$ cat config.mk
export PLATFORM = ihp-sg13g2
export DESIGN_NAME = stack_unit
export DESIGN_NICKNAME = d
export VERILOG_FILES = /design/src/rtl/stack_unit.sv
export SDC_FILE = /design/constraint.sdc
export NUM_CORES = 1
export LEC_CHECK = 0
export ABC_AREA = 1
export BUFFER_PORTS_ARGS = -buffer_cell sg13g2_buf_2
export CORE_UTILIZATION = 45
export DETAILED_ROUTE_END_ITERATION = 6
export GPL_TIMING_DRIVEN = 1
export PLACE_DENSITY = 0.7
export RECOVER_POWER = 100
export SLEW_MARGIN = 20
export SYNTH_ARGS = -nofsm -noshare
export SYNTH_HDL_FRONTEND = slang
export SYNTH_SLANG_ARGS = --single-unit
export TNS_END_PERCENT = 20
$ cat constraint.sdc
create_clock -name clk -period 1.6 [get_ports clk]
set_input_delay 0.24 -clock clk [delete_from_list [all_inputs] [get_ports clk]]
set_output_delay 0.24 -clock clk [all_outputs]
set_load 0.03 [all_outputs]
$ cat src/rtl/stack_unit.sv
// LIFO operand stack for the multicycle stack-machine controller.
// Supports push/pop/peek/swap commands, a registered data_out, and sticky error flags.
module stack_unit #(
    parameter int WIDTH  = 8,
    parameter int ADDR_W = 4
) (
    input  logic              clk,
    input  logic              rst,
    input  logic              clear,
    input  logic              stack_push,
    input  logic              stack_pop,
    input  logic              tos,
    input  logic [WIDTH-1:0]  data_in,
    output logic [WIDTH-1:0]  data_out,
    output logic              out_valid,
    output logic              zero,
    output logic [ADDR_W:0]   count,
    output logic              empty,
    output logic              full,
    output logic              overflow,
    output logic              underflow
);

    localparam int DEPTH = 2 ** ADDR_W;
    localparam logic [ADDR_W:0] FULL_COUNT = (ADDR_W + 1)'(DEPTH);
    localparam logic [ADDR_W:0] ONE        = (ADDR_W + 1)'(1);

    logic [WIDTH-1:0]  mem [DEPTH];

    logic [ADDR_W:0]   count_q,     count_d;
    logic [WIDTH-1:0]  dataOut_q,   dataOut_d;
    logic              outValid_q,  outValid_d;
    logic              overflow_q,  overflow_d;
    logic              underflow_q, underflow_d;

    logic              writeEn;
    logic [ADDR_W-1:0] writeAddr;
    logic [ADDR_W:0]   topCount;
    logic [ADDR_W-1:0] topIdx;
    logic              isEmpty;
    logic              isFull;

    assign isEmpty  = (count_q == '0);
    assign isFull   = (count_q == FULL_COUNT);
    assign topCount = count_q - ONE;
    assign topIdx   = topCount[ADDR_W-1:0];

    // A swap on an empty stack degenerates into a push of data_in to slot 0.
    always_comb begin
        count_d     = count_q;
        dataOut_d   = dataOut_q;
        outValid_d  = 1'b0;
        overflow_d  = overflow_q;
        underflow_d = underflow_q;
        writeEn     = 1'b0;
        writeAddr   = count_q[ADDR_W-1:0];

        if (clear) begin
            count_d     = '0;
            overflow_d  = 1'b0;
            underflow_d = 1'b0;
        end else begin
            unique case ({stack_push, stack_pop})
                2'b10: begin
                    if (!isFull) begin
                        writeEn = 1'b1;
                        count_d = count_q + ONE;
                    end else begin
                        overflow_d = 1'b1;
                    end
                end
                2'b01: begin
                    if (!isEmpty) begin
                        dataOut_d  = mem[topIdx];
                        outValid_d = 1'b1;
                        count_d    = topCount;
                    end else begin
                        underflow_d = 1'b1;
                    end
                end
                2'b11: begin
                    writeEn = 1'b1;
                    if (!isEmpty) begin
                        writeAddr  = topIdx;
                        dataOut_d  = mem[topIdx];
                        outValid_d = 1'b1;
                    end else begin
                        count_d     = ONE;
                        underflow_d = 1'b1;
                    end
                end
                default: begin
                    if (tos && !isEmpty) begin
                        dataOut_d  = mem[topIdx];
                        outValid_d = 1'b1;
                    end
                end
            endcase
        end
    end

    always_ff @(posedge clk or posedge rst) begin
        if (rst) begin
            count_q     <= '0;
            dataOut_q   <= '0;
            outValid_q  <= 1'b0;
            overflow_q  <= 1'b0;
            underflow_q <= 1'b0;
        end else begin
            count_q     <= count_d;
            dataOut_q   <= dataOut_d;
            outValid_q  <= outValid_d;
            overflow_q  <= overflow_d;
            underflow_q <= underflow_d;
        end
    end

    // Entry storage carries no reset; only written slots are ever read back.
    always_ff @(posedge clk) begin
        if (writeEn) begin
            mem[writeAddr] <= data_in;
        end
    end

    assign data_out  = dataOut_q;
    assign out_valid = outValid_q;
    assign zero      = (dataOut_q == '0);
    assign count     = count_q;
    assign empty     = isEmpty;
    assign full      = isFull;
    assign overflow  = overflow_q;
    assign underflow = underflow_q;

endmodule

# --- Yosys cells after proc, flatten, opt, wreduce, memory -nomap -nowiden ---
# Memories as Yosys holds them, arrays and structs flattened.
# Cells that the tools add are included.
totals:
  ff_bits: 16
  memories: 1
  output_inout_bits: 19
  ramBits: 128
memory_table:
  columns: ["memory", "depth", "width", "read_ports", "rd_clocked_by_memory_dff", "write_ports", "line_no", "text"]
  rows:
  - ["mem", 16, 8, 1, 0, 1, "28", "logic [WIDTH-1:0] mem [DEPTH];"]
op_classes:
  mux: 26
  eq_ne: 8
  n_bitwise: 2
  n_addsub: 2
  reduce_logical: 15
ops:
  columns: ["operator", "n"]
  rows:
  - ["5-bit 2-to-1 mux", 4]
  - ["8-bit 2-to-1 mux", 2]
  - ["8-bit one-hot mux with 2 select lines", 1]
  - ["5-bit one-hot mux with 3 select lines", 1]
  - ["1-bit 2-to-1 mux", 13]
  - ["4-bit 2-to-1 mux", 3]
  - ["2-bit nonzero test", 5]
  - ["3-bit != test, second input constant", 3]
  - ["8-bit logical NOT", 1]
  - ["4-bit AND reduction", 2]
  - ["5-bit by 1-bit adder with 5-bit output, second input constant", 1]
  - ["5-bit == test, second input constant", 1]
  - ["5-bit logical NOT", 1]
  - ["5-bit by 1-bit subtractor with 5-bit output, second input constant", 1]
  - ["2-bit == test, second input constant", 2]
  - ["1-bit one-hot mux with 2 select lines", 2]
  - ["2-bit AND reduction", 2]
  - ["4-bit nonzero test", 1]
  - ["2-bit by 1-bit == test with 1-bit output, second input constant", 1]
  - ["2-bit != test, second input constant", 1]
  - ["1-bit NOT", 2]
  - ["2-bit OR reduction", 1]
  - ["1-bit logical AND", 1]
  - ["1-bit logical NOT", 1]

# --- Longest topological paths before layout ---
depth:
  word_depth: 6
  mapped_depth: 13
  mapped_depth_nobuf: 12

# --- Worst setup path before layout ---
# OpenSTA, ideal clock, no wires.
synth_path:
  path_kind: "register to register"
  start: "register count_q[1], in the netlist count[1]"
  end: "memory mem[12][0]"
  arrival_ns: 1.375
  stages_incl_launch_ff: 13
  slack_ns: 0.106
  setup_time_ns: 0.118
  required_ns: 1.482
  path_cell_list: "dfrbpq_1 buf_8 nor2_2 buf_8 nand3_1 nor2_2 nor2_2 a21oi_2 nor2_1 buf_4 nand2_2 nand2_2 nand2_1"
synth_between:
  word_cells_on_any_way: 11
  cone_classes: "add/sub: 1; eq/ne: 1; mux: 8; reduce/logical: 1"
synth_rtl:
  columns: ["item", "line_no", "text"]
  rows:
  - ["start, declared", "30", "logic [ADDR_W:0] count_q, count_d;"]
  - ["start signal, assigned", "110", "count_q <= count_d;"]
  - ["5-bit logical NOT", "43", "assign isEmpty = (count_q == '0);"]
  - ["named net empty", "18", "output logic empty,"]
  - ["4-bit 2-to-1 mux", "83", "if (!isEmpty) begin"]
  - ["4-bit 2-to-1 mux", "63", "unique case ({stack_push, stack_pop})"]
  - ["4-bit 2-to-1 mux", "58", "if (clear) begin"]
  - ["end, declared", "28", null]
# The timed path passes the listed nets, and every way through them passes these cells.

# --- Worst setup path after layout ---
layout_path:
  start: "register count_q[1], in the netlist count[1]"
  end: "memory mem[7][3]"
layout_between:
  elab_chain_len: 6
  word_cells_on_any_way: 11
  cone_classes: "add/sub: 1; eq/ne: 1; mux: 8; reduce/logical: 1"
layout_lines:
  columns: ["item", "line_no", "text"]
  rows:
  - ["5-bit == test", "44", "assign isFull = (count_q == FULL_COUNT);"]
  - ["1-bit 2-to-1 mux", "65", "if (!isFull) begin"]
  - ["1-bit one-hot mux with 2 select lines", "63", null]
  - ["1-bit 2-to-1 mux", "58", null]
  - ["1-bit 2-to-1 mux", "120", "if (writeEn) begin"]
  - ["1-bit 2-to-1 mux (not written as such)", "121", "mem[writeAddr] <= data_in;"]
# Several ways; a longest one is shown, not always the timed one.

==> key figures <==
Floorplanning
  • Chip height: 210.6 um
  • Die area: 44330 sq um
  • # rows: between 40 and 50
  • Die Width: 210.6 um
  • Initial Util: 45.53%
  • Io pins: 33
  • Tapcells: 0
  • Core area: 30460 sq um

STA
  • Minimum clock period: roughly 1600 ps
  • # setup viols final: 0
  • Unrepaired setup endpoints after global routing: yes
  • Max-fanout violation count: 1
  • Hold Fails Final Rpt: 0
  • Final Max Tran Viols: 0
  • Fin Clk Skew: 8.417 ps
  • Hold Slack: 57.48 ps
  • Max Clk Rate: 635.7 MHz
  • Worst Tran Pin Value: between 200 and 300 ps
  • Fin crit share: a little over nine tenths
  • Slew margin rel.: 88.92%

Setup path
  • Critical path launch point type: flop
  • Worst reg-to-reg setup slack: around 27 ps
  • Max incr delay on CP: 200 ps
  • CP most frequent cell: nand2_1
  • CP Depth: 14
  • Worst-path cell chain: nor2_2 -> buf_8 -> inv_2 -> nand2_1 -> nand3_1 -> nand2_1 -> nand2_1 -> nor2_2 -> buf_8 -> buf_1 -> nand2_2 -> buf_1 -> nand2_1 -> nand2_1
  • Setup crit end kind: flop
  • Crit Path Category: reg2reg
  • CP top delay family: simple AND/OR/NAND/NOR gates
  • Worst Path Arrival: 1830 ps
  • Crit-path slowest cell: dfrbpq_2
  • CP Buf/Inv Count: 5
  • R2R cell count: 14
  • Crit-path max FO: 8
  • Crit path required time: 1850 ps

Yosys
  • Post-Synthesis Cell Area: around 14000 sq um
  • Register area share after synthesis: between 50 and 60%
  • Combinational family with the most area after synthesis: simple AND/OR/NAND/NOR gates
  • Synth cell types: 26
  • Mux cell area share after synthesis: 0%
  • Yosys reg bits: 144
  • Post-synthesis xor/xnor area fraction: less than 1%
  • Warnings from Yosys: 1
  • Post-Syn Area per Cell: between 10 and 15 sq um
  • Post-synthesis compound-gate area fraction: 7.384%
  • Synthesized instance count: 938
  • Simple-gate share of the synthesized area: about a third

Clock network
  • Clk sink count: 144
  • Max Buffers Root-to-Sink: 3
  • Cts bufs inserted: 49
  • CTS tree: done
  • Clock transition at path regs: 20 ps
  • Clk Latency, worst-skew pair: 370 ps
  • Clock root buffer master: buf_8
  • Hold buffer count at CTS: 0
  • H-tree levels: 5

Detailed routing
  • Post-route DRC: 0
  • Via-to-Cell Ratio: 5.723
  • Starting DRT DRC Count: 372
  • Routed Antenna Nets: 0
  • First drt pass iteration count: 4
  • Drt wl/cell: roughly 25 um
  • Vias: just over 7k
  • WL final: 30830 um

Power and ir drop
  • P_sw: 3.864 mW
  • P_leak: approximately 920 nW
  • Comb power frac: 22.1%
  • Sequential power share: around half
  • Clock power frac: 29.0%
  • Switch share: between 20% and 30%
  • Peak supply drop: 0.01425 V
  • Cell Int Power: 11.03 mW
  • Power Dens Cells: 854.1 nW/um^2

Cells and area
  • Final Util: 57.25%
  • # diodes: 0
  • Flip-flop and latch area: 7056 sq um
  • Final instance area: between 15000 and 20000 sq um
  • Most common cell after layout, fill and taps aside: nand2_1
  • Fillcell total: 1671
  • Multi-input gate area: 5884 sq um
  • Final non-filler cell total: between 1k and 1.5k
  • Nets@finish: 1237
  • Share of post-route cells with drive strength above 1: 16.90%
  • Area Overhead vs Synth: 25.75%
  • Most frequent cells in the layout: 327 x nand2_1, 154 x nand3_1, 143 x dfrbpq_1, 128 x tiehi, 92 x buf_1

Outcome
  • Status: finished with violations
  • Failing checks: max-fanout violations

Placed design
  • Post-DP HPWL: 23230 um
  • Post-DP Area: 15590 sq um
  • Placed Cells: ~1.2k
  • RePlAce Congestion: 0.4792
  • IO buf count: 32

Min path
  • Worst Hold Depth: 2
  • Worst min path class: in2reg

Global routing
  • Largest net degree at the start of global routing: 17
  • Initial antenna violation count: 0
  • Vias in the first global route: 7103
  • Tot GR Track Use: a little under a tenth
  • Congestion Overflow GR: 0
  • Wire length of the first global-routing pass: 47280 um

Flow run
  • Max_cap viols: 0
-- layout make-up --
class | instances | share of cell area, %
Tie cell | 128 | 5.327
Clock buffer | 49 | 8.625
Clock inverter | 16 | 0.4994
Inverter | 31 | 1.072
Sequential cell | 144 | 40.46
Multi-Input combinational cell | 692 | 33.74
Timing Repair Buffer | 177 | 10.28
-- power groups by stage --
stage          registers (mW)  clock network (mW)  logic (mW)
6_report                 7.28                4.32        3.30
5_1_grt                  7.37                4.50        3.64
4_1_cts                  7.28                4.33        3.18
3_5_place_dp             7.31                   0        3.14
3_3_place_gp             7.29                   0        3.07
2_1_floorplan            7.26                   0        2.02
-- layer usage --
metal   global-route usage, %  wire [um]  vias up
Metal3                  15.70      14540      226
Metal4                 0.1697       1320        4
Metal1                      -          -     3642
Metal5                      0          8        -
Metal2                  21.73      14960     3207
-- metrics by stage --
| stage | setup slack, ps | total power [mW] | TNS (ps) |
|---|---|---|---|
| after global placement | 12.03 | 10.36 | 0 |
| after CTS | -26.19 | 14.79 | -26.19 |
| after global routing | -55.32 | 15.52 | -1438 |
| final | 27.01 | 14.90 | 0 |
| after floorplan | 106.3 | 9.281 | 0 |
| after detailed placement | 14.92 | 10.46 | 0 |
-- worst paths after layout --
| check | endpoint | startpoint |
|---|---|---|
| hold reg to reg | mem[14][3] | mem[14][3] |
| min in group asynchronous | out_valid | rst |
| max in group asynchronous | data_out[6] | rst |
| setup / recovery | mem[7][3] | count[1] |
| hold / removal | underflow | clear |
| setup reg to reg | mem[7][3] | count[1] |
-- synth_stat cells --
library cell / instances / share of area [%]
nand3_1: 154 / 10
buf_1: 26 / 1.4
inv_1: 25 / 0.98
nand2b_1: 5 / 0.33
a21oi_1: 25 / 1.6
nor2_2: 7 / 0.55
and2_1: 2 / 0.13
nor2b_1: 9 / 0.59
nor2_1: 19 / 0.99
inv_4: 1 / 0.078
a21oi_2: 2 / 0.21
buf_4: 22 / 2.3
buf_8: 4 / 0.68
a22oi_1: 29 / 2.3
nand2_2: 53 / 4.2
nand2_1: 328 / 17
buf_2: 18 / 1.2
dfrbpq_1: 144 / 51
nand4_1: 6 / 0.47
inv_2: 5 / 0.26
nor3_1: 2 / 0.13
tiehi: 1 / 0.052
xnor2_1: 1 / 0.10
o21ai_1: 43 / 2.8
a21o_1: 5 / 0.46
nor4_1: 2 / 0.16
-- what timing repair did --
item	4_1_cts	5_1_grt
gates cloned	0	0
setup endpoints to repair	4	131
hold endpoints to repair	0	0
setup buffers	1	13
resized for setup	2	28
pin swaps	1	11
-- state kept, by name (all words and copies together) (netlist names) --
signal	count
count	5
mem	128
underflow	1
out_valid	1
data_out	8
overflow	1
-- logic make-up after synthesis --
group           count (synthesis)
buf+inv                       101
flops                         144
simple gates                  587
other cells                     1
compound gates                104
xor+xnor                        1
Note: power is estimated with default switching activity, not from simulation.
